Note: the PDK is modified. The flow below ran on ASAP7 with modified .lib files, in which the cells' delays, pin capacitances and power were randomly rescaled. The results are therefore not those of the original ASAP7. The other PDK files (.lef, .gds, wire RC) are unchanged.

===== src/rtl/sbox_share_sched_pkg.sv =====
// Shared types, constants and GF(2^8) helpers for the time-shared S-box scheduler.
// The helpers also back the reference sbox_inv_lut that the scheduler drives.
package sbox_share_sched_pkg;

    localparam int   LANE_W   = 8;
    localparam logic SBOX_FWD = 1'b1;
    localparam logic SBOX_INV = 1'b0;

    typedef enum logic [1:0] {
        ST_IDLE = 2'd0,
        ST_SUB  = 2'd1,
        ST_DONE = 2'd2
    } state_e;

    // AES field multiply, reduction polynomial x^8 + x^4 + x^3 + x + 1.
    function automatic logic [7:0] gf_mul(input logic [7:0] a, input logic [7:0] b);
        logic [7:0] acc;
        logic [7:0] sh;
        acc = 8'h00;
        sh  = a;
        for (int i = 0; i < 8; i++) begin
            if (b[i]) begin
                acc = acc ^ sh;
            end
            sh = {sh[6:0], 1'b0} ^ (sh[7] ? 8'h1B : 8'h00);
        end
        return acc;
    endfunction

    // Multiplicative inverse as a^254; zero maps to zero without special casing.
    function automatic logic [7:0] gf_inv(input logic [7:0] a);
        logic [7:0] r;
        logic [7:0] p;
        logic [7:0] e;
        r = 8'h01;
        p = a;
        e = 8'hFE;
        for (int i = 0; i < 8; i++) begin
            if (e[i]) begin
                r = gf_mul(r, p);
            end
            p = gf_mul(p, p);
        end
        return r;
    endfunction

    function automatic logic [7:0] affine_fwd(input logic [7:0] x);
        return x ^ {x[6:0], x[7]} ^ {x[5:0], x[7:6]} ^ {x[4:0], x[7:5]}
                 ^ {x[3:0], x[7:4]} ^ 8'h63;
    endfunction

    function automatic logic [7:0] affine_inv(input logic [7:0] x);
        return {x[6:0], x[7]} ^ {x[4:0], x[7:5]} ^ {x[1:0], x[7:2]} ^ 8'h05;
    endfunction

endpackage


===== src/rtl/sbox_share_sched_rr_arbiter.sv =====
// Combinational round-robin arbiter: first set request at or above ptr, wrapping.
module rr_arbiter #(
    parameter int NUM_REQ = 2,
    parameter int IDX_W   = (NUM_REQ > 1) ? $clog2(NUM_REQ) : 1
) (
    input  logic [NUM_REQ-1:0] req,
    input  logic [IDX_W-1:0]   ptr,
    output logic [NUM_REQ-1:0] grant,
    output logic [IDX_W-1:0]   grant_idx
);

    logic found;
    int   idx;

    always_comb begin
        grant     = '0;
        grant_idx = '0;
        found     = 1'b0;
        idx       = 0;
        for (int k = 0; k < NUM_REQ; k++) begin
            idx = (int'(ptr) + k) % NUM_REQ;
            if (!found && req[IDX_W'(idx)]) begin
                grant[IDX_W'(idx)] = 1'b1;
                grant_idx          = IDX_W'(idx);
                found              = 1'b1;
            end
        end
    end

endmodule


===== src/rtl/sbox_share_sched.sv =====
// Round-robin scheduler that streams request words byte-by-byte through one
// external S-box and returns the assembled result to the owning requester.
module sbox_share_sched
    import sbox_share_sched_pkg::*;
#(
    parameter int NUM_REQ    = 2,
    parameter int WORD_BYTES = 4
) (
    input  logic                           clk,
    input  logic                           reset_n,
    input  logic [NUM_REQ-1:0]             req_valid,
    output logic [NUM_REQ-1:0]             req_ready,
    input  logic [NUM_REQ-1:0]             req_encrypt,
    input  logic [NUM_REQ*WORD_BYTES*8-1:0] req_word,
    output logic [NUM_REQ-1:0]             resp_valid,
    input  logic [NUM_REQ-1:0]             resp_ready,
    output logic [WORD_BYTES*8-1:0]        resp_word,
    output logic                           sbox_encrypt,
    output logic [7:0]                     sbox_byte_in,
    input  logic [7:0]                     sbox_byte_out,
    output logic                           busy
);

    localparam int WORD_W = WORD_BYTES * LANE_W;
    localparam int IDX_W  = (NUM_REQ > 1) ? $clog2(NUM_REQ) : 1;
    localparam int CNT_W  = (WORD_BYTES > 1) ? $clog2(WORD_BYTES) : 1;

    state_e             state_q, state_d;
    logic [IDX_W-1:0]   rr_ptr_q, rr_ptr_d;
    logic [IDX_W-1:0]   owner_q, owner_d;
    logic               dir_q, dir_d;
    logic [WORD_W-1:0]  word_q, word_d;
    logic [WORD_W-1:0]  result_q, result_d;
    logic [CNT_W-1:0]   cnt_q, cnt_d;

    logic [NUM_REQ-1:0] grant;
    logic [IDX_W-1:0]   grant_idx;

    rr_arbiter #(
        .NUM_REQ (NUM_REQ),
        .IDX_W   (IDX_W)
    ) u_arb (
        .req       (req_valid),
        .ptr       (rr_ptr_q),
        .grant     (grant),
        .grant_idx (grant_idx)
    );

    // NOTE: every variable gets a default before the case so no path leaves one
    // unassigned; otherwise synthesis infers a latch.
    always_comb begin
        state_d      = state_q;
        rr_ptr_d     = rr_ptr_q;
        owner_d      = owner_q;
        dir_d        = dir_q;
        word_d       = word_q;
        result_d     = result_q;
        cnt_d        = cnt_q;
        req_ready    = '0;
        resp_valid   = '0;
        sbox_encrypt = SBOX_FWD;
        sbox_byte_in = '0;

        unique case (state_q)
            ST_IDLE: begin
                req_ready = grant;
                if (|grant) begin
                    owner_d  = grant_idx;
                    dir_d    = req_encrypt[grant_idx];
                    word_d   = req_word[grant_idx*WORD_W +: WORD_W];
                    cnt_d    = '0;
                    rr_ptr_d = (grant_idx == IDX_W'(NUM_REQ - 1)) ? '0 : grant_idx + 1'b1;
                    state_d  = ST_SUB;
                end
            end
            ST_SUB: begin
                sbox_encrypt                     = dir_q;
                sbox_byte_in                     = word_q[cnt_q*LANE_W +: LANE_W];
                result_d[cnt_q*LANE_W +: LANE_W] = sbox_byte_out;
                cnt_d                            = cnt_q + 1'b1;
                if (cnt_q == CNT_W'(WORD_BYTES - 1)) begin
                    state_d = ST_DONE;
                end
            end
            ST_DONE: begin
                // Only the owner's resp_ready can retire the response.
                resp_valid[owner_q] = 1'b1;
                if (resp_ready[owner_q]) begin
                    state_d = ST_IDLE;
                end
            end
            default: state_d = ST_IDLE;
        endcase
    end

    // NOTE: state registers use non-blocking assignment so every flop samples
    // the pre-edge values regardless of statement order.
    always_ff @(posedge clk) begin
        if (!reset_n) begin
            state_q  <= ST_IDLE;
            rr_ptr_q <= '0;
            owner_q  <= '0;
            dir_q    <= SBOX_FWD;
            cnt_q    <= '0;
            // NOTE: the datapath words are cleared as well so resp_word and the
            // S-box inputs come out of reset at a known zero, not stale data.
            word_q   <= '0;
            result_q <= '0;
        end else begin
            state_q  <= state_d;
            rr_ptr_q <= rr_ptr_d;
            owner_q  <= owner_d;
            dir_q    <= dir_d;
            cnt_q    <= cnt_d;
            word_q   <= word_d;
            result_q <= result_d;
        end
    end

    assign resp_word = (state_q == ST_DONE) ? result_q : '0;
    assign busy      = (state_q != ST_IDLE);

endmodule


===== config.mk =====
export PLATFORM = asap7
export DESIGN_NAME = sbox_share_sched
export DESIGN_NICKNAME = d
export VERILOG_FILES = /design/src/rtl/sbox_share_sched_pkg.sv /design/src/rtl/sbox_share_sched_rr_arbiter.sv /design/src/rtl/sbox_share_sched.sv
export SDC_FILE = /design/constraint.sdc
export NUM_CORES = 1
export LEC_CHECK = 0
export BUFFER_PORTS_ARGS = -buffer_cell BUFx4_ASAP7_75t_R
export CAP_MARGIN = 25
export CORE_AREA = 1 1 12.8 13
export CORNER = WC
export CTS_CLUSTER_DIAMETER = 50
export DETAILED_ROUTE_END_ITERATION = 8
export DIE_AREA = 0 0 13.8 14
export PLACE_DENSITY = 0.76
export SYNTH_ARGS = -nofsm -noshare
export SYNTH_HDL_FRONTEND = slang
export SYNTH_SLANG_ARGS = --single-unit
export WC_NLDM_LIB_FILES = /design/modified/asap7sc7p5t_AO_RVT_SS_nldm_211120.lib /design/modified/asap7sc7p5t_INVBUF_RVT_SS_nldm_220122.lib /design/modified/asap7sc7p5t_OA_RVT_SS_nldm_211120.lib /design/modified/asap7sc7p5t_SIMPLE_RVT_SS_nldm_211120.lib /design/modified/asap7sc7p5t_SEQ_RVT_SS_nldm_220123.lib

===== constraint.sdc =====
# times in ps, capacitances in fF
create_clock -name clk -period 485 [get_ports clk]
set_input_delay 97 -clock clk [delete_from_list [all_inputs] [get_ports clk]]
set_output_delay 97 -clock clk [all_outputs]
set_load 10 [all_outputs]

===== asap7_excerpts/config.mk =====
# Some lines of asap7/config.mk
# A value set with ?= is a default, which the design's own settings replace.
export DONT_USE_CELLS          = *x1p*_ASAP7* *xp*_ASAP7*
export DONT_USE_CELLS          += SDF* ICG*
export MIN_ROUTING_LAYER       ?= M2
export MIN_CLK_ROUTING_LAYER   ?= M4
export MAX_ROUTING_LAYER       ?= M7

===== asap7_excerpts/tech.lef =====
# Some lines of asap7/lef/asap7_tech_1x_201209.lef
LAYER M1
  TYPE ROUTING ;
  DIRECTION VERTICAL ;
  PITCH 0.036 ;
  WIDTH 0.018 ;
END M1
LAYER M2
  TYPE ROUTING ;
  DIRECTION HORIZONTAL ;
  WIDTH 0.018 ;
  PITCH 0.045 0.036 ;
END M2
LAYER M3
  TYPE ROUTING ;
  DIRECTION VERTICAL ;
  PITCH 0.036 ;
  WIDTH 0.018 ;
END M3
LAYER M4
  TYPE ROUTING ;
  DIRECTION HORIZONTAL ;
  PITCH 0.048 ;
  WIDTH 0.024 ;
END M4
LAYER M5
  TYPE ROUTING ;
  DIRECTION VERTICAL ;
  PITCH 0.048 ;
  WIDTH 0.024 ;
END M5
LAYER M6
  TYPE ROUTING ;
  DIRECTION HORIZONTAL ;
  PITCH 0.064 ;
  WIDTH 0.032 ;
END M6
LAYER M7
  TYPE ROUTING ;
  DIRECTION VERTICAL ;
  PITCH 0.064 ;
  WIDTH 0.032 ;
  TYPE ROUTING ;
  DIRECTION VERTICAL ;
END M7
# Some lines of asap7/lef/asap7sc7p5t_28_R_1x_220121a.lef
SITE asap7sc7p5t
  CLASS CORE ;
  SIZE 0.054 BY 0.270 ;
END asap7sc7p5t

===== asap7_excerpts/setRC.tcl =====
# Some lines of asap7/setRC.tcl
# Resistance in kohm and capacitance in fF, per um of wire. Final timing uses extracted values instead.
set_layer_rc -layer M2 -resistance 4.62311E-02 -capacitance 1.84542E-01
set_layer_rc -layer M3 -resistance 3.63251E-02 -capacitance 1.53955E-01
set_layer_rc -layer M4 -resistance 2.03083E-02 -capacitance 1.89434E-01
set_layer_rc -layer M5 -resistance 1.93005E-02 -capacitance 1.71593E-01
set_layer_rc -layer M6 -resistance 1.18619E-02 -capacitance 1.76146E-01
set_layer_rc -layer M7 -resistance 1.25311E-02 -capacitance 1.47030E-01
set_wire_rc -signal -resistance 3.23151E-02 -capacitance 1.73323E-01
set_wire_rc -clock -resistance 5.13971E-02 -capacitance 1.44549E-01

===== asap7_excerpts/modified/cells.lib =====
/* modified .lib (not the original values) */
/* Excerpt of the modified library that the flow read. Cells: for some kinds of gate, the type with
   the most total area after synthesis of run 1. Some cells of the worst setup path after synthesis
   of run 1 are included. Some of that path's arcs have their delay table, with only the index
   points near the path's slews and loads. The other tables are samples, cut to their first index
   points. All files have the units and conditions of the first. Everything else is left out. */
/* /design/modified/asap7sc7p5t_AO_RVT_SS_nldm_211120.lib (modified) */
library (asap7sc7p5t_AO_RVT_SS_nldm_211120) {
  delay_model : table_lookup;
  capacitive_load_unit (1,ff);
  leakage_power_unit : "1pW";
  time_unit : "1ps";
  voltage_unit : "1V";
  input_threshold_pct_fall : 50;
  input_threshold_pct_rise : 50;
  nom_voltage : 0.63;
  output_threshold_pct_fall : 50;
  output_threshold_pct_rise : 50;
  slew_lower_threshold_pct_fall : 10;
  slew_lower_threshold_pct_rise : 10;
  slew_upper_threshold_pct_fall : 90;
  slew_upper_threshold_pct_rise : 90;
  lu_table_template (delay_template_7x7_x1) {
    variable_1 : input_net_transition;
    variable_2 : total_output_net_capacitance;
  }
  cell (AO22x2_ASAP7_75t_R) {
    area : 0.1458;
    leakage_power () {
      value : 6138.94;
    }
    pin (Y) {
      direction : output;
      function : "(A1 * A2) + (B1 * B2)";
      max_capacitance : 92.16;
      timing () {
        related_pin : "A1";
        timing_sense : positive_unate;
        timing_type : combinational;
        cell_rise (delay_template_7x7_x1) {
          index_1 ("5, 10");
          index_2 ("1.44, 2.88, 5.76");
          values ( \
            "21.6255, 25.7013, 32.7181", \
            "22.5442, 26.619, 33.6367" \
          );
        }
      }
    }
    pin (A1) {
      direction : input;
      capacitance : 0.414334;
      rise_capacitance : 0.414334;
      fall_capacitance : 0.412993;
    }
    pin (A2) {
      direction : input;
      capacitance : 0.454773;
      rise_capacitance : 0.451608;
      fall_capacitance : 0.454773;
    }
    pin (B1) {
      direction : input;
      capacitance : 0.443799;
      rise_capacitance : 0.443799;
      fall_capacitance : 0.438237;
    }
    pin (B2) {
      direction : input;
      capacitance : 0.47829;
      rise_capacitance : 0.47829;
      fall_capacitance : 0.478044;
    }
  }
}
/* /design/modified/asap7sc7p5t_INVBUF_RVT_SS_nldm_220122.lib (modified) */
library (asap7sc7p5t_INVBUF_RVT_SS_nldm_211120) {
  lu_table_template (delay_template_7x7_x1) {
    variable_1 : input_net_transition;
    variable_2 : total_output_net_capacitance;
  }
  power_lut_template (power_template_7x7_x1) {
    variable_1 : input_transition_time;
    variable_2 : total_output_net_capacitance;
  }
  cell (BUFx2_ASAP7_75t_R) {
    area : 0.0729;
    pin (Y) {
      direction : output;
      function : "A";
      max_capacitance : 92.16;
      timing () {
        related_pin : "A";
        timing_sense : positive_unate;
        timing_type : combinational;
        cell_rise (delay_template_7x7_x1) {
          index_1 ("20, 40");
          index_2 ("1.44, 2.88, 5.76");
          values ( \
            "28.7011, 33.7636, 43.0463", \
            "35.2339, 40.3161, 49.6074" \
          );
        }
      }
    }
    pin (A) {
      direction : input;
      capacitance : 0.58754;
      rise_capacitance : 0.58754;
      fall_capacitance : 0.587395;
    }
  }
  cell (BUFx3_ASAP7_75t_R) {
    area : 0.08748;
    pin (Y) {
      direction : output;
      function : "A";
      max_capacitance : 92.16;
      timing () {
        related_pin : "A";
        timing_sense : positive_unate;
        timing_type : combinational;
        cell_rise (delay_template_7x7_x1) {
          index_1 ("40, 80");
          index_2 ("2.88, 5.76");
          values ( \
            "36.1206, 42.5187", \
            "45.5839, 52.151" \
          );
        }
      }
    }
    pin (A) {
      direction : input;
      capacitance : 0.68174;
      rise_capacitance : 0.681681;
      fall_capacitance : 0.68174;
    }
  }
  cell (BUFx6f_ASAP7_75t_R) {
    area : 0.1458;
    leakage_power () {
      value : 9561.53;
    }
    pin (Y) {
      direction : output;
      function : "A";
      max_capacitance : 184.32;
      internal_power () {
        related_pin : "A";
        rise_power (power_template_7x7_x1) {
          index_1 ("5, 10");
          index_2 ("2.88, 5.76");
          values ( \
            "0.283253, 0.295308", \
            "0.279936, 0.291747" \
          );
        }
      }
    }
    pin (A) {
      direction : input;
      capacitance : 1.29832;
      rise_capacitance : 1.29832;
      fall_capacitance : 1.2969;
    }
  }
  cell (INVx1_ASAP7_75t_R) {
    area : 0.04374;
    leakage_power () {
      value : 777.874;
    }
    pin (Y) {
      direction : output;
      function : "!A";
      max_capacitance : 46.08;
      timing () {
        related_pin : "A";
        timing_sense : negative_unate;
        timing_type : combinational;
        cell_rise (delay_template_7x7_x1) {
          index_1 ("5, 10");
          index_2 ("0.72, 1.44, 2.88");
          values ( \
            "7.55138, 11.1137, 18.1478", \
            "8.89618, 12.4831, 19.5252" \
          );
        }
      }
    }
    pin (A) {
      direction : input;
      capacitance : 0.44565;
      rise_capacitance : 0.44565;
      fall_capacitance : 0.445146;
    }
  }
}
/* /design/modified/asap7sc7p5t_OA_RVT_SS_nldm_211120.lib (modified) */
library (asap7sc7p5t_OA_RVT_SS_nldm_211120) {
  lu_table_template (delay_template_7x7_x1) {
    variable_1 : input_net_transition;
    variable_2 : total_output_net_capacitance;
  }
  power_lut_template (power_template_7x7_x1) {
    variable_1 : input_transition_time;
    variable_2 : total_output_net_capacitance;
  }
  cell (OA211x2_ASAP7_75t_R) {
    area : 0.11664;
    leakage_power () {
      value : 2805.9;
    }
    pin (Y) {
      direction : output;
      function : "(A1 * B * C) + (A2 * B * C)";
      max_capacitance : 92.16;
      timing () {
        related_pin : "A1";
        timing_sense : positive_unate;
        timing_type : combinational;
        cell_rise (delay_template_7x7_x1) {
          index_1 ("5, 10");
          index_2 ("1.44, 2.88, 5.76");
          values ( \
            "31.4021, 36.8175, 45.8823", \
            "32.5538, 37.9558, 47.0316" \
          );
        }
      }
      internal_power () {
        related_pin : "C";
        when : "(!A1 * A2 * B)";
        rise_power (power_template_7x7_x1) {
          index_1 ("5, 10");
          index_2 ("1.44, 2.88, 5.76");
          values ( \
            "0.105269, 0.108028, 0.11195", \
            "0.104774, 0.107541, 0.111499" \
          );
        }
      }
    }
    pin (A1) {
      direction : input;
      capacitance : 0.457043;
      rise_capacitance : 0.454555;
      fall_capacitance : 0.457043;
    }
    pin (A2) {
      direction : input;
      capacitance : 0.486217;
      rise_capacitance : 0.486217;
      fall_capacitance : 0.485763;
    }
    pin (B) {
      direction : input;
      capacitance : 0.368591;
      rise_capacitance : 0.368591;
      fall_capacitance : 0.363534;
    }
    pin (C) {
      direction : input;
      capacitance : 0.378908;
      rise_capacitance : 0.378908;
      fall_capacitance : 0.371952;
    }
  }
}
/* /design/modified/asap7sc7p5t_SIMPLE_RVT_SS_nldm_211120.lib (modified) */
library (asap7sc7p5t_SIMPLE_RVT_SS_nldm_211120) {
  lu_table_template (delay_template_7x7_x1) {
    variable_1 : input_net_transition;
    variable_2 : total_output_net_capacitance;
  }
  cell (AND3x1_ASAP7_75t_R) {
    area : 0.08748;
    pin (Y) {
      direction : output;
      function : "(A * B * C)";
      max_capacitance : 46.08;
      timing () {
        related_pin : "C";
        timing_sense : positive_unate;
        timing_type : combinational;
        cell_rise (delay_template_7x7_x1) {
          index_1 ("20, 40");
          index_2 ("5.76, 11.52");
          values ( \
            "56.5885, 85.4607", \
            "59.5365, 88.4146" \
          );
        }
      }
    }
    pin (A) {
      direction : input;
      capacitance : 0.521235;
      rise_capacitance : 0.519694;
      fall_capacitance : 0.521235;
    }
    pin (B) {
      direction : input;
      capacitance : 0.485576;
      rise_capacitance : 0.485576;
      fall_capacitance : 0.476885;
    }
    pin (C) {
      direction : input;
      capacitance : 0.484826;
      rise_capacitance : 0.484826;
      fall_capacitance : 0.474455;
    }
  }
  cell (AND5x1_ASAP7_75t_R) {
    area : 0.11664;
    leakage_power () {
      value : 1982.17;
    }
    pin (Y) {
      direction : output;
      function : "(A * B * C * D * E)";
      max_capacitance : 368.64;
    }
    pin (A) {
      direction : input;
      capacitance : 0.456973;
      rise_capacitance : 0.455313;
      fall_capacitance : 0.456973;
    }
    pin (B) {
      direction : input;
      capacitance : 0.411432;
      rise_capacitance : 0.411432;
      fall_capacitance : 0.402446;
    }
    pin (C) {
      direction : input;
      capacitance : 0.410174;
      rise_capacitance : 0.410174;
      fall_capacitance : 0.399584;
    }
    pin (D) {
      direction : input;
      capacitance : 0.4099;
      rise_capacitance : 0.4099;
      fall_capacitance : 0.3999;
    }
    pin (E) {
      direction : input;
      capacitance : 0.446019;
      rise_capacitance : 0.446019;
      fall_capacitance : 0.433839;
    }
  }
  cell (NAND2x1_ASAP7_75t_R) {
    area : 0.08748;
    leakage_power () {
      value : 1264.68;
    }
    pin (Y) {
      direction : output;
      function : "(!A) + (!B)";
      max_capacitance : 46.08;
      timing () {
        related_pin : "A";
        timing_sense : negative_unate;
        timing_type : combinational;
        cell_rise (delay_template_7x7_x1) {
          index_1 ("5, 10");
          index_2 ("0.72, 1.44");
          values ( \
            "10.2654, 13.5204", \
            "11.393, 14.676" \
          );
        }
      }
    }
    pin (A) {
      direction : input;
      capacitance : 0.943397;
      rise_capacitance : 0.943397;
      fall_capacitance : 0.910268;
    }
    pin (B) {
      direction : input;
      capacitance : 0.942933;
      rise_capacitance : 0.942839;
      fall_capacitance : 0.942933;
    }
  }
  cell (NOR2x1_ASAP7_75t_R) {
    area : 0.08748;
    leakage_power () {
      value : 2678.01;
    }
    pin (Y) {
      direction : output;
      function : "(!A * !B)";
      max_capacitance : 46.08;
      timing () {
        related_pin : "A";
        timing_sense : negative_unate;
        timing_type : combinational;
        cell_rise (delay_template_7x7_x1) {
          index_1 ("5, 10");
          index_2 ("0.72, 1.44");
          values ( \
            "9.62184, 12.8304", \
            "10.748, 13.9804" \
          );
        }
      }
    }
    pin (A) {
      direction : input;
      capacitance : 0.714556;
      rise_capacitance : 0.69395;
      fall_capacitance : 0.714556;
    }
    pin (B) {
      direction : input;
      capacitance : 0.726297;
      rise_capacitance : 0.726297;
      fall_capacitance : 0.724988;
    }
  }
  cell (OR5x1_ASAP7_75t_R) {
    area : 0.11664;
    leakage_power () {
      value : 1344.36;
    }
    pin (Y) {
      direction : output;
      function : "(A) + (B) + (C) + (D) + (E)";
      max_capacitance : 46.08;
      timing () {
        related_pin : "A";
        timing_sense : positive_unate;
        timing_type : combinational;
        cell_rise (delay_template_7x7_x1) {
          index_1 ("5, 10");
          index_2 ("0.72, 1.44");
          values ( \
            "21.6069, 26.2407", \
            "23.2424, 27.8805" \
          );
        }
      }
    }
    pin (A) {
      direction : input;
      capacitance : 0.531364;
      rise_capacitance : 0.531364;
      fall_capacitance : 0.529074;
    }
    pin (B) {
      direction : input;
      capacitance : 0.478213;
      rise_capacitance : 0.471353;
      fall_capacitance : 0.478213;
    }
    pin (C) {
      direction : input;
      capacitance : 0.476513;
      rise_capacitance : 0.467584;
      fall_capacitance : 0.476513;
    }
    pin (D) {
      direction : input;
      capacitance : 0.477921;
      rise_capacitance : 0.467403;
      fall_capacitance : 0.477921;
    }
    pin (E) {
      direction : input;
      capacitance : 0.518837;
      rise_capacitance : 0.507231;
      fall_capacitance : 0.518837;
    }
  }
  cell (TIELOx1_ASAP7_75t_R) {
    area : 0.04374;
    leakage_power () {
      value : 1.89482;
    }
    pin (L) {
      direction : output;
      function : "0";
    }
  }
}
/* /design/modified/asap7sc7p5t_SEQ_RVT_SS_nldm_220123.lib (modified) */
library (asap7sc7p5t_SEQ_RVT_SS_nldm_220123) {
  lu_table_template (delay_template_7x7) {
    variable_1 : input_net_transition;
    variable_2 : total_output_net_capacitance;
  }
  power_lut_template (passive_power_template_7x1) {
    variable_1 : input_transition_time;
  }
  cell (DFFHQNx1_ASAP7_75t_R) {
    area : 0.2916;
    leakage_power () {
      value : 4407.54;
    }
    pin (QN) {
      direction : output;
      function : "IQN";
      max_capacitance : 46.08;
      timing () {
        related_pin : "CLK";
        timing_sense : non_unate;
        timing_type : rising_edge;
        cell_rise (delay_template_7x7) {
          index_1 ("5, 10");
          index_2 ("1.44, 2.88, 5.76, 11.52");
          values ( \
            "39.798, 46.3043, 57.2822, 77.0416", \
            "40.735, 47.2443, 58.2202, 77.9813" \
          );
        }
      }
    }
    pin (CLK) {
      direction : input;
      capacitance : 0.442172;
      rise_capacitance : 0.442101;
      fall_capacitance : 0.442172;
      internal_power () {
        when : "(!D * !QN)";
        fall_power (passive_power_template_7x1) {
          index_1 ("5, 10");
          values ( \
            "0.406172, 0.404279" \
          );
        }
      }
    }
    pin (D) {
      direction : input;
      capacitance : 0.519479;
      rise_capacitance : 0.519479;
      fall_capacitance : 0.51347;
    }
    ff (IQN,IQNN) {
      clocked_on : "CLK";
      next_state : "!D";
    }
  }
}

The following results are with the modified .lib, not the original.
Word level (Yosys, flattened, before mapping):

Cells that the tools add are included.

* logic and storage cells: 73
* memories: 0
* memory bits (writable): 0
* bits in latches: 0
* register bits after elaboration: 71
* bits in read-only memories: 0

* divide/modulo/power cells: 0
* bitwise operators: 1
* shifts and indexed selects: 4
* add/sub/neg operators: 4
* reductions and logical operators: 12
* magnitude comparators: 7
* multiplexer cells: 32
* $mul: 0
* equal/unequal tests: 6

Operators by type and width (number)
* variable part select 64 x 7 -> 32 bit: 1
* negation 5 -> 34 bit: 1
* variable shift 8 x 34 -> 32 bit (first input constant): 1
* variable part select 8 x 34 -> 32 bit: 1
* bitwise mux 32 bit: 1
* 2-to-1 mux 32 bit: 1
* variable part select 32 x 6 -> 8 bit: 1
* 2-to-1 mux 1 bit: 16
* 2-to-1 mux 2 bit: 8
* 2-to-1 mux 8 bit: 1
* less-than comparator 1 x 3 -> 1 bit (second input constant): 2
* != test 2 bit (second input constant): 3
* one-hot mux 2 bit (3 select lines): 1
* == test 2 bit (second input constant): 2
* logical AND 1 bit: 4
* less-than comparator 1 x 2 -> 1 bit (second input constant): 2
* one-hot mux 2 bit (2 select lines): 1
* AND reduction 2 bit: 2
* nonzero test 2 bit: 2
* demux 1 bit (select 1 bit): 3
* greater-or-equal comparator 1 bit (second input constant): 3
* AND reduction 3 bit: 1
* adder 1 bit (second input constant): 2
* adder 2 x 1 -> 2 bit (second input constant): 1
* 5 further kinds: 5

Depth between registers and ports, before layout:

Gate-level depths: netlist of run 1.

* depth in word-level cells: 10
* gate-level depth with buffers: 6
* gate-level depth less buffers: 3

By module:

From an unflattened synthesis of run 1, not the netlist that was laid out.

* cells, all modules: 499
* area total of the unflattened synthesis: 61.484 sq um

Modules (own cells, without submodules)
* sbox_share_sched: seq. area each 20.704 sq um, instances 1, cells an instance 494, area an instance 61.076 sq um
* rr_arbiter: seq. area each 0.000 sq um, instances 1, cells an instance 5, area an instance 0.408 sq um

Least setup slack after synthesis of run 1:

Ideal clock, no wire load.

* kind: reg-to-output
* start point: reg state_q[0]
* end point: out resp_valid[1]
* arrival: 260.5 ps
* stages on the path, launching flop included: 5
* buffers on the path: 3
* slack: 127.5 ps
* cells stage by stage: DFFHQNx1 -> BUFx2 -> BUFx3 -> BUFx2 -> AND3x1

* longest elaborated chain between the ends: 2

RTL lines
* from (decl): RTL line sbox_share_sched.sv:28 `state_e state_q, state_d;`
* from (signal assigned): RTL line sbox_share_sched.sv:110 `state_q <= state_d;`
* == test 2 bit: RTL line sbox_share_sched.sv:64 `unique case (state_q)`
* 2-to-1 mux 2 bit: RTL line sbox_share_sched.sv:64
* to (decl): RTL line sbox_share_sched.sv:15 `output logic [NUM_REQ-1:0] resp_valid,`

No other way between the ends.

Worst setup path in the final report of run 1:

* start point: reg state_q[1]
* end point: out resp_word[14]

* longest elaborated chain between the ends: 2

RTL lines
* == test 2 bit: RTL line sbox_share_sched.sv:120 `assign resp_word = (state_q == ST_DONE) ? result_q : '0;`
* 2-to-1 mux 32 bit: RTL line sbox_share_sched.sv:120
* to (decl): RTL line sbox_share_sched.sv:17 `output logic [WORD_BYTES*8-1:0] resp_word,`

No other way between the ends.

The excerpt's cells in the synthesized netlist of run 1:

Cells by type
* DFFHQNx1: number 71, area of all instances 20.704 sq um
* OA211x2: number 33, area of all instances 3.849 sq um
* BUFx6f: number 21, area of all instances 3.062 sq um
* INVx1: number 64, area of all instances 2.799 sq um
* AO22x2: number 19, area of all instances 2.770 sq um
* AND5x1: number 22, area of all instances 2.566 sq um
* BUFx2: number 33, area of all instances 2.406 sq um
* AND3x1: number 23, area of all instances 2.012 sq um
* NOR2x1: number 23, area of all instances 2.012 sq um
* NAND2x1: number 22, area of all instances 1.925 sq um
* OR5x1: number 15, area of all instances 1.750 sq um
* BUFx3: number 6, area of all instances 0.525 sq um
* TIELOx1: number 1, area of all instances 0.044 sq um
* types not in the excerpt (14): number 83, area of all instances 8.121 sq um
* total: number 436, area of all instances 54.544 sq um

Cell delays on the worst setup path before layout of run 1:

Ideal clock, no wire load.

* kind: reg-to-output
* clock arrival at the launching flip-flop: 0.0 ps

Arc by arc
* DFFHQNx1: arc CLK to QN, edge in and out rise to rise, input transition 0.0 ps, load 3.50 fF, arc delay 47.7 ps
* BUFx2: arc A to Y, edge in and out rise to rise, input transition 34.9 ps, load 5.15 fF, arc delay 46.0 ps
* BUFx3: arc A to Y, edge in and out rise to rise, input transition 40.6 ps, load 5.60 fF, arc delay 42.3 ps
* BUFx2: arc A to Y, edge in and out rise to rise, input transition 31.7 ps, load 4.85 fF, arc delay 44.0 ps
* AND3x1: arc C to Y, edge in and out rise to rise, input transition 38.6 ps, load 10.00 fF, arc delay 80.6 ps

* arrival: 260.5 ps
* data required time: 388.0 ps
* slack: 127.5 ps

The following results are with the modified .lib, not the original.
==> results.json, run 1 <==
{
  "status": "complete, no violations",
  "synthCells": 436,
  "clk_latency_ps": 87,
  "critPathCaptureType": "output port",
  "die_h_um": 14,
  "clkTransAtPathRegs_ps": 30,
  "synth.most_common_cell": "DFFHQNx1",
  "cap_violations": 0,
  "yosysTopAreaCell": "DFFHQNx1",
  "yosys-top-cells-count": "71 x DFFHQNx1, 64 x INVx1, 33 x BUFx2, 33 x OA211x2, 24 x AO21x1",
  "grt_pass1_wl_um": 1760,
  "wl_per_cell_um": 1.92,
  "critPathSlowestCell": "DFFHQNx1",
  "synth.avg_cell_area_um2": 0.125,
  "track_usage_pct": 7.04,
  "cp_slowest_stage_delay_ps": 80,
  "core_um2": 140,
  "whs_endpoint": "dir_q",
  "synthesis.nets": 516,
  "period_share_pct": 95.0,
  "grt_max_degree": 35,
  "initial_core_util_pct": 39.0,
  "cts_tree": "done",
  "synth_flop_cell": "DFFHQNx1",
  "min_path_type": "flip-flop to flip-flop",
  "drc": 0,
  "ios": 126,
  "cp.required_ps": 388,
  "yosysWarningCount": 1,
  "seq_area_frac_synth_pct": 38.0,
  "timing.setup.tns_ps": 0,
  "postCtsHoldBufs": 0,
  "ys_types": 27,
  "finalWirelength_um": 1100,
  "drv_slew": 0,
  "vias": 3899,
  "area_growth_pct": 14.4,
  "dieArea_um2": 193,
  "cts_buffer_depth": 2,
  "drive_above_1_share_pct": 40.9,
  "synth_compound_gate_area_share_pct": 20.4,
  "die_width_um": 13.8,
  "synth_area_leaders": "DFFHQNx1 38%, OA211x2 7.1%, BUFx6f 5.6%",
  "final_area_um2": 62.4,
  "critPathKind": "flip-flop to output port",
  "arrival_ps": 364,
  "synth_xor_area_share_pct": 0,
  "port_buffers": 90,
  "yosysTopAreaCellShare_pct": 38.0,
  "cp_cell_sequence": "INVx4 > BUFx2 > AND3x1 > BUFx4",
  "synthSimpleGateAreaFrac_pct": 25.2,
  "cts_root_buf": "BUFx4",
  "nets": 564,
  "leakagePower_uw": 1.39,
  "crit_fanout": 31,
  "grt_pass1_vias": 3730,
  "gp_congestion": 0.547,
  "gr-total-overflow": 0,
  "synth_comb_area_leader": "simple AND/OR/NAND/NOR gates",
  "drt-vias-per-instance": 6.79,
  "setup_viol": 0,
  "r2r_cells": 4,
  "r2r-start": "cnt_q[0]",
  "grt_setup_unrepaired": "false",
  "antenna_left": 0,
  "yosys_register_bits": 71,
  "synth-adder-area-share_pct": 0,
  "instances_no_fill": 574,
  "rows": 44,
  "hold_viol": 0,
  "dr.pass1.iters": 4,
  "diodes": 0,
  "dp_hpwl_um": 822,
  "period_minus_slack_ps": 461,
  "hold_start": "dir_q",
  "cts-htree-levels": 3,
  "ff2ff_setup_slack_ps": 146,
  "p_total_uw": 265,
  "cts_sinks": 71,
  "synth-async-reset-ratio_pct": 0,
  "startpoint_type": "flip-flop",
  "synth_area_um2": 54.5,
  "worst_pin_slew_ps": 219,
  "irDropWorstVdd_uv": 1330,
  "cts_buffers": 9,
  "place_area_um2": 60.9,
  "max_slew_margin_pct": 31.6,
  "clock_skew_ps": 5.60,
  "drtIter0Drc": 112,
  "r2r_end": "cnt_q[1]",
  "fillers": 703,
  "p_per_area_nw_per_um2": 4250,
  "fmax_mhz": 2170,
  "dp_cells": 561,
  "hold_depth": 1,
  "worst_hold_slack_ps": 44.2
}
==> how the worst max path moves through the flow <==
stage	start	end	cells past startpoint	slack [ps]
global placement	state_q[1]	resp_word[16]	4	100
floorplan	state_q[0]	resp_valid[1]	4	127
global route	state_q[1]	resp_word[14]	4	8
finish	state_q[1]	resp_word[14]	4	24
detailed placement	state_q[1]	resp_word[22]	4	97
CTS	state_q[1]	resp_word[22]	4	3
==> through the flow <==
| step | util (%) | setup WS [ps] |
|---|---|---|
| detailed placement | 43.5 | 97.4 |
| global route | 44.6 | 8.32 |
| global placement | 43.5 | 100 |
| finish | 44.6 | 24.5 |
| CTS | 44.6 | 2.96 |
| floorplan | - | 127 |
==> cell type report <==
| type | count | area [um^2] | share of cell area (%) |
|---|---|---|---|
| Clock buffer | 11 | 1.33 | 2.13 |
| Clock inverter | 2 | 0.102 | 0.164 |
| Inverter | 66 | 2.96 | 4.74 |
| Multi-Input combinational cell | 238 | 24.9 | 39.9 |
| Sequential cell | 71 | 20.7 | 33.2 |
| Tap cell | 88 | 2.57 | 4.11 |
| Tie cell | 1 | 0.0437 | 0.0701 |
| Timing Repair Buffer | 97 | 9.77 | 15.7 |
==> report_power, final <==
group / switching (uW) / internal (uW) / leakage [uW]
clock network: 43.0 / 29.0 / 0.0406
logic: 30.7 / 21.0 / 1.09
registers: 6.11 / 134 / 0.262
total: 79.8 / 184 / 1.39
==> worst max-delay path: cells and delay by family (launching register included) <==
family | cells | cell delay (ps)
buffers and inverters | 3 | 157
and+or+nand+nor | 1 | 34
DFF | 1 | 80
==> flip-flops by register name, summed over array words and instances, names as in the netlist <==
register	flops
cnt_q	2
dir_q	1
owner_q	1
result_q	32
rr_ptr_q	1
state_q	2
word_q	32
==> placed cells by master (no fill, tap or decap), types with 8 or more instances in the layout <==
cell,Yosys,routed
BUFx4,0,99
DFFHQNx1,71,70
INVx1,64,65
OA211x2,33,33
AO21x1,24,24
NOR2x1,23,23
AND3x1,23,23
AND5x1,22,22
NAND2x1,22,21
AO22x2,19,19
OR5x1,15,15
AND2x2,14,14
OR4x1,10,10
OA21x2,9,9
OR2x2,8,8
==> layer usage <==
metal,global-route usage (%),wire [um],vias to the layer above
M1,-,-,1592
M2,15.2,411,2032
M3,13.7,523,231
M4,3.62,131,44
M5,1.77,36,0
M6,0,0,0
M7,0,0,-
==> what timing repair did <==
item,4_1_cts,5_1_grt
gates resized for setup,0,4
setup buffers,0,0
endpoints found under the setup margin,0,23
==> cell families (layout without fill, tap and decap cells) <==
logic type | after synthesis | count (layout)
buffers and inverters | 126 | 176
AOI/OAI and AO/OA | 96 | 96
and+or+nand+nor | 142 | 142
other | 1 | 1
DFF | 71 | 71
(Power assumes the default switching activity.)
==> inputs of run 2 (changes only) <==
==> constraint.sdc (replaced) <==
# times in ps, capacitances in fF
create_clock -name clk -period 485 [get_ports clk]
set_input_delay 72.75 -clock clk [delete_from_list [all_inputs] [get_ports clk]]
set_output_delay 72.75 -clock clk [all_outputs]
set_load 10 [all_outputs]
The following results are with the modified .lib, not the original.
==> run 2 against run 1 <==
Net effect: clock power rose by 4.9%; first-iteration DRC count fell by 7.1%; sequential share of layout area fell by 0.085 points; fmax fell by 0.76%; critical path type unchanged; non-clock buffer count fell by 2; core utilization rose by 0.083 points; hold slack got worse by 21 ps; setup slack got worse by 3.5 ps; clock skew rose by 0.51 ps.
==> results.json, run 2 (synthesis results as in run 1) <==
{
  "status": "complete, no violations",
  "clkTransAtPathRegs_ps": 34,
  "clock_skew_ps": 6.11,
  "drv_slew": 0,
  "postCtsHoldBufs": 0,
  "grt_use_m2_pct": 15.5,
  "final_area_um2": 62.5,
  "r2r-start": "cnt_q[0]",
  "seq_area_um2": 20.7,
  "diodes": 0,
  "wl_m4_um": 117,
  "wl_m3_um": 529,
  "critical-path-top-delay-family": "flip-flops",
  "startpoint_type": "flip-flop",
  "nets": 562,
  "drtIter0Drc": 104,
  "largestRegisters": "result_q (32), word_q (32)",
  "die_h_um": 14,
  "dp_hpwl_um": 819,
  "dp_cells": 559,
  "area_growth_pct": 14.6,
  "drive_above_1_share_pct": 40.9,
  "fillers": 704,
  "critPathCaptureType": "output port",
  "grt_pass1_vias": 3773,
  "dr.pass1.iters": 2,
  "grt-busiest-layer": "M2",
  "min_path_type": "input pin to flip-flop",
  "critPathLaunch": "cnt_q[0]",
  "antenna_left": 0,
  "drc": 0,
  "initial_core_util_pct": 39.0,
  "clk_latency_ps": 89,
  "cts_resized": 0,
  "grt_max_degree": 50,
  "critPathSlowestCell": "DFFHQNx1",
  "hold_viol": 0,
  "drt-vias-per-instance": 6.77,
  "vias": 3892,
  "ff2ff_setup_slack_ps": 100,
  "period_minus_slack_ps": 464,
  "arrival_ps": 391,
  "worst_pin_slew_ps": 235,
  "cts_setup_buffers": 0,
  "gr-total-overflow": 0,
  "grt_use_m3_pct": 13.8,
  "fmax_mhz": 2150,
  "rows": 44,
  "instances_no_fill": 575,
  "layout.cells.most_common": "BUFx4",
  "core_um2": 140,
  "crit_fanout": 33,
  "timing.setup.tns_ps": 0,
  "critPathKind": "flip-flop to output port",
  "hold_depth": 2,
  "period_share_pct": 95.7,
  "gp_congestion": 0.541,
  "p_per_area_nw_per_um2": 4290,
  "r2r_end": "result_q[18]",
  "cts-htree-levels": 3,
  "cts_root_buf": "BUFx4",
  "cp_num_cells": 4,
  "cts_sinks": 71,
  "cp.required_ps": 412,
  "crit_buf_inv": 1,
  "finalWirelength_um": 1100,
  "cts_tree": "done",
  "ios": 126,
  "cts_buffer_depth": 2,
  "r2r_cells": 4,
  "irDropWorstVdd_uv": 1300,
  "cp_cell_sequence": "NAND2x1 > OA211x2 > OA21x2 > BUFx4",
  "wl_m2_um": 418,
  "place_area_um2": 60.7,
  "grt_setup_unrepaired": "false",
  "multi_input_area_um2": 24.9,
  "grt_pass1_wl_um": 1760,
  "critPathCapture": "sbox_byte_in[4]",
  "cp_slowest_stage_delay_ps": 128,
  "wl_per_cell_um": 1.92,
  "global_route.usage.m4_pct": 3.07,
  "leakagePower_uw": 1.38,
  "cap_violations": 0,
  "dieArea_um2": 193,
  "setup_viol": 0,
  "cts_buffers": 9,
  "port_buffers": 90,
  "max_slew_margin_pct": 26.6,
  "final_cell_mix": "99 x BUFx4, 71 x DFFHQNx1, 64 x INVx1, 33 x OA211x2, 24 x AO21x1",
  "track_usage_pct": 7.05,
  "die_width_um": 13.8
}
run 2: cell count changes in the layout (fill, tap and decap cells not counted):
cell	delta
BUFx2	-3
BUFx3	+2
INVx2	+2
BUFx10	-1
BUFx6f	-1
CKINVDCx5p33	+1
DFFHQNx1	+1
DFFHQNx2	-1
INVx1	-1
INVx4	+1
INVx5	+1
NAND2x1	+1
NAND2x2	-1
run 2: final cells by class:
type / count / share of cell area, %
multi-input cells: 238 / 39.8
flip-flops and latches: 71 / 33.1
repair buffers: 95 / 15.3
inverters: 66 / 4.71
well taps: 88 / 4.10
clock buffers: 10 / 1.80
clock inverters: 6 / 1.12
tie cells: 1 / 0.0699
run 2: how the worst min path moves through the flow:
| stage | start | end | slack, ps |
|---|---|---|---|
| 2_1_floorplan | dir_q | dir_q | 40 |
| 4_1_cts | req_word[29] | word_q[29] | 23 |
| 3_3_place_gp | dir_q | dir_q | 45 |
| 3_5_place_dp | dir_q | dir_q | 45 |
| 6_report | req_word[29] | word_q[29] | 23 |
| 5_1_grt | req_word[22] | word_q[22] | 18 |
run 2: per-stage QoR:
step | hold WS (ps) | setup WS, ps | utilization (%) | power, uW
final | 23.4 | 20.9 | 44.7 | 268
after CTS | 22.6 | 17.7 | 44.7 | 269
after detailed placement | 45.0 | 103 | 43.4 | 197
after floorplan | 40.5 | 152 | - | 189
after global routing | 18.1 | 3.31 | 44.7 | 277
after global placement | 44.9 | 107 | 43.4 | 197
run 2: worst register-to-register path: cells and delay by family, from the launching register on:
kind / cells / stage delay (ps)
buf+inv: 2 / 138
compound gates: 1 / 31
simple gates: 1 / 86
flops: 1 / 128
run 2: layer usage:
layer | vias to the layer above | part of all wire, %
M1 | 1591 | -
M7 | - | 0
M4 | 42 | 11
M6 | 0 | 0
M2 | 2018 | 38
M5 | 0 | 3.4
M3 | 241 | 48
run 2: power breakdown:
group	switching [uW]	internal [uW]	total, uW
Clock	48.4	27.2	75.6
Sequential	8.08	134	142
Combinational	28.6	21.1	50.7
==> inputs of run 3 (changes only) <==
--- a/config.mk
+++ b/config.mk
@@ -12,7 +12,10 @@
 export CTS_CLUSTER_DIAMETER = 50
 export DETAILED_ROUTE_END_ITERATION = 8
 export DIE_AREA = 0 0 13.8 14
+export GPL_TIMING_DRIVEN = 1
+export MAX_ROUTING_LAYER = M5
 export PLACE_DENSITY = 0.76
+export SLEW_MARGIN = 20
 export SYNTH_ARGS = -nofsm -noshare
 export SYNTH_HDL_FRONTEND = slang
 export SYNTH_SLANG_ARGS = --single-unit
The following results are with the modified .lib, not the original.
==> run 3 against run 2 <==
Net effect: flip-flop and latch count unchanged; global-route usage rose by 2.1 points; via count grew 2.2%; clock skew is 1.0 ps lower; non-clock buffer count unchanged; total power is 3.2% higher; routed wire length is essentially flat; sequential power is essentially flat; core utilization hardly changed; critical path depth is 1 lower.
==> results.json, run 3 (synthesis results as in run 1) <==
{
  "cts_sinks": 71,
  "die_width_um": 13.8,
  "fillers": 726,
  "rows": 44,
  "diodes": 0,
  "crit_fanout": 27,
  "gr-total-overflow": 0,
  "cts_tree": "done",
  "critPathKind": "flip-flop to output port",
  "multi_input_area_um2": 24.9,
  "hold_viol": 0,
  "p_total_uw": 277,
  "critPathLaunch": "state_q[0]",
  "leakagePower_uw": 1.39,
  "final_cell_mix": "99 x BUFx4, 71 x DFFHQNx1, 63 x INVx1, 33 x OA211x2, 24 x AO21x1",
  "startpoint_type": "flip-flop",
  "drive_above_1_share_pct": 41.1,
  "instances_no_fill": 575,
  "dp_hpwl_um": 824,
  "irDropWorstVdd_uv": 1630,
  "nets": 562,
  "min_path_type": "input pin to flip-flop",
  "drt-vias-per-instance": 6.91,
  "cts_buffers": 9,
  "grt_pass1_vias": 3753,
  "cap_violations": 0,
  "cp.required_ps": 412,
  "finalWirelength_um": 1100,
  "antenna_left": 0,
  "clkTransAtPathRegs_ps": 33,
  "setup_viol": 0,
  "dr.pass1.iters": 4,
  "max_slew_margin_pct": 29.8,
  "area_growth_pct": 14.8,
  "core_um2": 140,
  "track_usage_pct": 9.18,
  "cts_root_buf": "BUFx4",
  "cts_buffer_depth": 2,
  "critPathCaptureType": "output port",
  "period_share_pct": 95.0,
  "vias": 3976,
  "arrival_ps": 388,
  "largestRegisters": "result_q (32), word_q (32)",
  "grt_pass1_wl_um": 1760,
  "drtIter0Drc": 153,
  "hold_start": "req_word[29]",
  "drv_slew": 0,
  "clock_skew_ps": 5.09,
  "clk_latency_ps": 88,
  "p_per_area_nw_per_um2": 4430,
  "wl_per_cell_um": 1.92,
  "grt_setup_unrepaired": "false",
  "initial_core_util_pct": 39.0,
  "cts-htree-levels": 3,
  "port_buffers": 90,
  "cts_setup_buffers": 0,
  "timing.setup.tns_ps": 0,
  "dieArea_um2": 193,
  "fmax_mhz": 2170,
  "dp_cells": 559,
  "r2r-start": "cnt_q[0]",
  "ios": 126,
  "worst_pin_slew_ps": 225,
  "seq_area_um2": 20.7,
  "grt_max_degree": 50,
  "layout.cells.most_common": "BUFx4",
  "drc": 0,
  "gp_congestion": 0.573,
  "status": "complete, no violations",
  "period_minus_slack_ps": 461,
  "die_h_um": 14
}
==> run 3: cell types whose count changed in the layout (fill, tap and decap cells not counted), sizes merged <==
cell	before	now
BUF	105	107
CKINVDC	1	0
INV	71	70
==> run 3: worst max-delay path, cell delays in order (launching register included) <==
cell and delay, ps:
DFFHQNx1 99, BUFx2 102, AND3x1 44, BUFx4 51
==> run 3: per-stage QoR <==
step	setup WS (ps)	hold slack [ps]	util (%)	area (um^2)
after floorplan	152	40.5	-	54.5
after global placement	109	44.9	43.4	60.7
after detailed placement	103	45.0	43.4	60.7
after CTS	18.2	23.4	44.7	62.6
after global routing	4.72	19.2	44.8	62.6
final	24.3	24.9	44.8	62.6
==> run 3: timing repair <==
item	CTS	global route
endpoints found under the setup margin	0	1
gates resized for setup	0	1
hold buffers	0	0
hold endpoints to repair	0	0
==> run 3: cell type report <==
class	instances	area share, %
Clock inverter	4	0.559
Tie cell	1	0.0699
Timing Repair Buffer	95	15.3
Clock buffer	12	2.45
Sequential cell	71	33.1
Multi-Input combinational cell	238	39.7
Inverter	66	4.71
Tap cell	88	4.10
==> run 3: routing by layer <==
metal  vias up  part of all wire (%)  wire length, um  global-route usage (%)
M7           -                     0                0                       -
M6           0                     0                0                       -
M5           0                   4.4               49                    2.39
M4          43                   9.8              108                    2.56
M3         268                    46              508                    13.5
M2        2074                    40              436                    16.1
M1        1591                     -                -                       -
==> run 3: where the power goes <==
group / total [uW] / internal [uW] / switching, uW / leakage (uW)
Sequential: 142 / 134 / 8.12 / 0.261
Clock: 84.4 / 35.9 / 48.4 / 0.0528
Combinational: 50.5 / 21.0 / 28.4 / 1.08
==> run 3: worst paths after layout <==
| kind | endpoint | slack [ps] | cells past startpoint |
|---|---|---|---|
| setup / recovery | resp_valid[0] | 24 | 3 |
| hold / removal | word_q[29] | 25 | 2 |
| setup reg to reg | result_q[23] | 89 | 4 |
| hold reg to reg | dir_q | 44 | 1 |
